===== config.mk =====
export PLATFORM = asap7
export DESIGN_NAME = sequenciador_exibicao_leds
export DESIGN_NICKNAME = d
export VERILOG_FILES = /design/src/rtl/sequenciador_exibicao_leds.sv
export SDC_FILE = /design/constraint.sdc
export NUM_CORES = 1
export LEC_CHECK = 0
export BUFFER_PORTS_ARGS = -buffer_cell BUFx4_ASAP7_75t_R
export CAP_MARGIN = 30
export CELL_PAD_IN_SITES_DETAIL_PLACEMENT = 1
export CELL_PAD_IN_SITES_GLOBAL_PLACEMENT = 2
export CORE_UTILIZATION = 34
export CORNER = WC
export CTS_CLUSTER_SIZE = 25
export DETAILED_ROUTE_END_ITERATION = 10
export PLACE_DENSITY = 0.88
export SYNTH_ARGS = -nofsm -noshare
export SYNTH_HDL_FRONTEND = slang
export SYNTH_SLANG_ARGS = --single-unit

===== constraint.sdc =====
# times in ps, capacitances in fF
create_clock -name clock -period 460 [get_ports clock]
set_clock_uncertainty 5 [all_clocks]
set_input_delay 46 -clock clock [delete_from_list [all_inputs] [get_ports clock]]
set_output_delay 46 -clock clock [all_outputs]
set_load 2 [all_outputs]

===== src/rtl/sequenciador_exibicao_leds.sv =====
// sequenciador_exibicao_leds
// Plays the stored colour sequence on the LEDs before each player round.
// On an accepted start it walks the sequence memory from address 0 up to the
// latched level. Each entry is read (one cycle), lit for T_ON cycles, and then
// blanked for T_OFF cycles. After the last entry it pulses pronto for one cycle
// and returns to idle. Setting abortar returns it to idle from any busy state.
module sequenciador_exibicao_leds #(
    parameter int ADDR_W = 4,
    parameter int DATA_W = 4,
    parameter int T_ON   = 500,
    parameter int T_OFF  = 500
) (
    input  logic              clock,
    input  logic              reset,
    input  logic              iniciar,
    input  logic              abortar,
    input  logic [ADDR_W-1:0] nivel,
    output logic [ADDR_W-1:0] mem_addr,
    input  logic [DATA_W-1:0] mem_dado,
    output logic [DATA_W-1:0] leds,
    output logic              ocupado,
    output logic              pronto,
    output logic [3:0]        db_estado
);

    // The timer is shared by the lit and blank phases, so it is sized for the
    // longer of the two. It is always cleared on a phase change and compared
    // for exact equality, so it never needs to wrap.
    localparam int T_MAX = (T_ON > T_OFF) ? T_ON : T_OFF;
    localparam int TW    = (T_MAX > 1) ? $clog2(T_MAX) : 1;

    localparam logic [TW-1:0] ON_LAST  = TW'(T_ON - 1);
    localparam logic [TW-1:0] OFF_LAST = TW'(T_OFF - 1);

    // The state codes are the values shown on the debug display.
    typedef enum logic [3:0] {
        OCIOSO  = 4'd0,
        LE_MEM  = 4'd1,
        ACESO   = 4'd2,
        APAGADO = 4'd3,
        FIM     = 4'd4
    } estado_t;

    estado_t           r_estado;
    logic [ADDR_W-1:0] r_mem_addr;
    logic [ADDR_W-1:0] r_nivel;
    logic [DATA_W-1:0] r_leds;
    logic [TW-1:0]     r_timer;

    logic w_fim_aceso;
    logic w_fim_apagado;
    logic w_ultima_entrada;
    logic w_partida;

    assign w_fim_aceso      = (r_timer == ON_LAST);
    assign w_fim_apagado    = (r_timer == OFF_LAST);
    // The address stops at the latched level. Because of this, a full-range
    // level plays every word without the address wrapping back to zero.
    assign w_ultima_entrada = (r_mem_addr == r_nivel);
    // A start request is accepted only while idle. An abort in the same
    // cycle cancels that start.
    assign w_partida        = iniciar && !abortar;

    // Sequencer state, memory address, latched level, LED drive and phase timer
    always_ff @(posedge clock or negedge reset) begin
        if (!reset) begin
            r_estado   <= OCIOSO;
            r_mem_addr <= '0;
            r_nivel    <= '0;
            r_leds     <= '0;
            r_timer    <= '0;
        end else if (r_estado != OCIOSO && abortar) begin
            // An abort beats every other condition once playback is running.
            // It returns to idle without a pronto pulse.
            r_estado <= OCIOSO;
            r_leds   <= '0;
            r_timer  <= '0;
        end else begin
            case (r_estado)
                OCIOSO: begin
                    r_leds  <= '0;
                    r_timer <= '0;
                    if (w_partida) begin
                        r_estado   <= LE_MEM;
                        r_mem_addr <= '0;
                        r_nivel    <= nivel;
                    end
                end

                LE_MEM: begin
                    // The read data for the address that is held now is valid
                    // in this cycle.
                    r_leds   <= mem_dado;
                    r_timer  <= '0;
                    r_estado <= ACESO;
                end

                ACESO: begin
                    if (w_fim_aceso) begin
                        r_leds   <= '0;
                        r_timer  <= '0;
                        r_estado <= APAGADO;
                    end else begin
                        r_timer <= r_timer + TW'(1);
                    end
                end

                APAGADO: begin
                    if (w_fim_apagado) begin
                        r_timer <= '0;
                        if (w_ultima_entrada) begin
                            r_estado <= FIM;
                        end else begin
                            r_mem_addr <= r_mem_addr + ADDR_W'(1);
                            r_estado   <= LE_MEM;
                        end
                    end else begin
                        r_timer <= r_timer + TW'(1);
                    end
                end

                FIM: begin
                    // The address stays on the last entry played.
                    r_leds   <= '0;
                    r_timer  <= '0;
                    r_estado <= OCIOSO;
                end

                default: begin
                    r_leds   <= '0;
                    r_timer  <= '0;
                    r_estado <= OCIOSO;
                end
            endcase
        end
    end

    // Status outputs are decoded only from the state register, so they cannot
    // glitch on input changes.
    assign ocupado   = (r_estado != OCIOSO);
    assign pronto    = (r_estado == FIM);
    assign db_estado = r_estado;

    assign mem_addr = r_mem_addr;
    assign leds     = r_leds;

endmodule


Yosys cells after proc, flatten, opt, wreduce, memory -nomap -nowiden
Index checks and enable logic that the tools add are counted.
- reduce and logical (&&, ||, !) cells: 11
- bitwise operators: 1
- add/subtract/negate cells: 2
- div/mod/pow operators: 0
- muxes and demuxes: 16
- magnitude comparators: 0
- $mul: 0
- shift operators: 0
- eq/ne operators: 13
- operators with widths (operator ; count):
    $mux W4 ; 9
    $mux W9 ; 3
    $pmux W4 S4 ; 1
    $pmux W4 S3 ; 1
    $add A9 B1 Y9 const B ; 1
    $eq A9 B9 Y1 const B ; 1
    $ne A3 B3 Y1 const B ; 3
    $eq A4 B2 Y1 const B ; 2
    $ne A2 B2 Y1 const B ; 4
    $pmux W4 S2 ; 1
    $reduce_and A3 Y1 ; 2
    $reduce_and A5 Y1 ; 1
    $add A4 B1 Y4 const B ; 1
    $eq A4 B1 Y1 const B ; 1
    $eq A4 B3 Y1 const B ; 1
    $eq A4 B4 Y1 ; 1
    $logic_not A4 Y1 ; 1
    $reduce_bool A4 Y1 ; 1
    $mux W3 ; 1
    $logic_and A1 B1 Y1 ; 2
    $reduce_and A2 Y1 ; 1
    $reduce_bool A2 Y1 ; 1
    $reduce_or A2 Y1 ; 1
    $logic_not A1 Y1 ; 1
    $not A1 Y1 ; 1
- bits in read-only memories: 0
- input port bits: 12
- memories kept: 0
- register bits after elaboration: 25
- latch bits: 0
- output and inout bits: 14
- memory bits (writable): 0
- word-level logic and storage cells: 48

Longest topological paths before layout
- depth in word-level cells: 5
- depth in mapped cells: 7
- mapped depth without buffers: 5

Least setup slack after synthesis
Ideal clock, no wire load.
- path type: reg-to-reg
- from: reg r_timer[4]
- to: reg r_mem_addr[3] (netlist: mem_addr[3])
- path buffers: 0
- data required time: 443.1 ps
- period minus slack after synthesis: 461.5 ps
- arrival time: 444.5 ps
- setup time: 11.9 ps
- path slack: -1.5 ps
- cell stages (with the launch flop): 6
- path through: DFFASRHQNx1 OR3x1 OR5x1 OR5x1 OA211x2 AO21x2
- cells in the longest elaborated chain, start to end: 3
- RTL lines (element ; RTL line ; source):
    start: declaration ; 48 ; logic [TW-1:0] r_timer;
    start signal: assignment ; 104 ; r_timer <= r_timer + TW'(1);
    start signal: assignment ; 118 ; r_timer <= r_timer + TW'(1);
    $eq A9 B9 Y1 ; 56 ; assign w_fim_apagado = (r_timer == OFF_LAST);
    $ne A2 B2 Y1 (no line) ; - ;
    $reduce_and A5 Y1 (no line) ; - ;
    end signal: assignment ; 114 ; r_mem_addr <= r_mem_addr + ADDR_W'(1);
    end: declaration ; 45 ; logic [ADDR_W-1:0] r_mem_addr;
Every way passes these cells.
A chain may end at the register's enable or synchronous reset.

Worst setup path after layout
- from: reg r_timer[1]
- to: reg r_mem_addr[3] (netlist: mem_addr[3])
The elaborated chain is that of the path after synthesis.

==> metrics.csv <==
stage,metric,value,unit
detailed_routing,routed length on M3,199,um
grt,global-route wire length before repair,641,um
power,leakage power,0.264,uW
critical_path,"slowest stage delay, CP",116,ps
clock_tree,clock sink count,24,
clock_tree,Clock transition at path regs,62,ps
floorplan,Die H,9.45,um
detailed_routing,final antenna-violating net count,0,
power,VDD IR max,1.46,mV
power,P_sw,58.3,uW
critical_path,Crit path required time,531,ps
final_layout,most frequent cells in the layout,"DFFASRHQNx1, TIEHIx1, BUFx4",
final_layout,Fillers,358,
synthesis,Mapped Area,18.9,sq um
detailed_routing,Vias,1400,
detailed_routing,DRC,0,
clock_tree,H-tree Lvls,1,
synthesis,Yosys warning count,1,
placed_design,GP Congestion,0.563,
worst_hold_path,hold_sp,abortar,
placed_design,buffers added on ports,24,
critical_path,critical-path cell list,OR2x2 > OR5x1 > OR5x1 > OA211x2 > AO21x2,
flow_run,number of max-cap violations,0,
final_layout,share of cells above drive strength 1,0.397,
timing,max-slew violations,0,
floorplan,number of I/O pins,26,
critical_path,Critical path origin,r_timer[1],
worst_hold_path,Hold Crit Class,in -> reg,
timing,# setup viols final,0,
clock_tree,clk root buf,BUFx2,
power,Clk pwr share,0.160,
detailed_routing,wire length on M2,146,um
clock_tree,CTS tree,done,
floorplan,initial core utilization,0.350,
detailed_routing,Final Routed Wirelength,377,um
floorplan,Row Count,27,
critical_path,R2R Setup Slk,22,ps
power,Seq pwr share,0.353,
clock_tree,CTS Buf Count,3,
floorplan,Die Width,9.45,um
placed_design,DPL Wire Length,298,um
timing,Worst Tran Pin Value,161,ps
critical_path,worst path arrival time,509,ps
final_layout,final core utilization,0.472,
timing,fmax,2290,MHz
synthesis,sequential share of the synthesized area,0.483,
synthesis,post-synthesis cell count,127,
placed_design,setup slack at placement,25.0,ps
final_layout,fin nets,207,
floorplan,die area,89.2,sq um
power,Power Internal,103,uW
timing,setup TNS,0,ps
timing,Final Hold Fails,0,
timing,period utilisation layout,0.951,
power,sw frac,0.361,
status,status,finished clean,
timing,RSZ-0062 raised after global routing,no,
critical_path,Setup crit end kind,register,
timing,"Min Clock Period, post-route",438,ps
detailed_routing,routed wl M4,12,um
clock_tree,Max clock buf depth,2,
grt,Global Route Usage Sum,0.0557,
grt,largest net degree at the start of global routing,25,
power,Combinational Power Share,0.488,
timing,Final WS setup,22.4,ps
synthesis,Yosys cell types,26,
critical_path,CP Max Fanout,4,
detailed_routing,Initial DRC Count,24,
final_layout,Area Growth Syn to Fin,35.0,%
grt,vias in the first global route,1448,
clock_tree,worst-skew pair later-pin latency,74,ps
floorplan,Core Area,53.9,sq um
power,cell area power density,6340,nW/um^2
grt,gr ovfl total,0,
critical_path,R2R Path Start,r_timer[1],
critical_path,crit path launch type,register,
critical_path,CP max stage cell,DFFASRHQNx1,
timing,Rel. slew slack,0.497,
synthesis,Syn Area/Cell,0.148,sq um
detailed_routing,DR top layer,M5,
final_layout,number of diodes,0,
synthesis,Yosys reg bits,24,
detailed_routing,Routed WL per cell,1.52,um
critical_path,crit-path most repeated cell,OR5x1,
detailed_routing,Via-to-Cell Ratio,5.65,
detailed_routing,drt first pass iters,2,
critical_path,worst setup path class,reg -> reg,
==> cells in the mapped netlist <==
library cell,count,area (sq um)
OAI21x1,2,0.233
XNOR2x2,4,0.642
NOR3x1,1,0.160
AND2x2,6,0.525
AND4x1,2,0.204
INVx1,14,0.612
DFFASRHQNx1,24,9.10
NOR2x1,3,0.262
XOR2x2,4,0.642
OA21x2,7,0.714
TIELOx1,1,0.0437
OR5x1,3,0.350
AOI211x1,1,0.175
NAND2x1,10,0.875
OR2x2,4,0.350
AND3x1,14,1.22
AO22x1,4,0.525
BUFx2,4,0.292
AO21x1,6,0.525
OR3x1,6,0.525
NAND3x1,1,0.160
AO211x2,1,0.233
TIEHIx1,1,0.0437
OA211x2,2,0.233
OR4x1,1,0.102
AO21x2,1,0.102
==> metal layers <==
| metal | track usage | vias up |
|---|---|---|
| M5 | 0.0208 | 0 |
| M6 | 0 | 0 |
| M4 | 0.0111 | 25 |
| M3 | 0.123 | 53 |
| M1 | - | 538 |
| M2 | 0.114 | 784 |
| M7 | 0 | - |
==> cells by family (layout without fill, tap and decap cells) <==
kind of cell	count (synthesis)	in the layout	synth area share
simple gates	51	51	0.251
compound gates	24	24	0.145
flops	24	24	0.483
buf+inv	18	62	0.0480
xor+xnor	8	8	0.0681
other cells	2	25	0.00464
==> timing repair <==
action / 4_1_cts / 5_1_grt
resized for setup: 0 / 0
hold buffers: 5 / 5
hold endpoints to repair: 27 / 5
setup buffers: 0 / 0
==> power groups by stage <==
stage | Clock, uW | Combinational, uW | Sequential (uW)
after floorplan | 0 | 61.3 | 54.4
after detailed placement | 0 | 77.5 | 58.3
final | 25.8 | 78.7 | 56.9
after global placement | 0 | 76.3 | 57.8
after global routing | 27.3 | 82.7 | 57.8
after CTS | 25.8 | 78.5 | 57.1
==> final cells by class <==
cell class              count  area [sq um]  area share
repair buffers             44          3.91       0.154
tie cells                  25          1.09      0.0430
flip-flops and latches     24          9.10       0.358
well taps                  54          1.57      0.0619
multi-input cells          83          8.76       0.344
inverters                  14         0.612      0.0241
clock buffers               4         0.394      0.0155
==> critical path: cells and delay by family, from the launching register on <==
family | cells | cell delay [ps]
and+or+nand+nor | 3 | 222
AOI/OAI and AO/OA | 2 | 98
DFF | 1 | 116
==> metrics by stage <==
step / hold slack (ps) / cells / total power (uW) / instance area (sq um)
after floorplan: 12.8 / 150 / 116 / 19.9
after global placement: 64.7 / 234 / 134 / 24.3
after detailed placement: 64.2 / 234 / 136 / 24.3
after CTS: 0.421 / 243 / 161 / 25.1
after global routing: 7.79 / 248 / 168 / 25.4
final: 8.12 / 248 / 161 / 25.4
==> flip-flops by register name (all words and copies together) (netlist names) <==
name       cells
db_estado      3
mem_addr       4
r_timer        9
r_nivel        4
leds           4
==> final timing paths <==
| check | end | cells past startpoint |
|---|---|---|
| min in group asynchronous | r_timer[4] | 3 |
| worst max register to register | mem_addr[3] | 5 |
| worst min register to register | leds[0] | 2 |
| worst min-delay path | db_estado[2] | 3 |
| worst max-delay path | mem_addr[3] | 5 |
| max in group asynchronous | leds[2] | 3 |
Note: power is estimated with default switching activity, not from simulation.
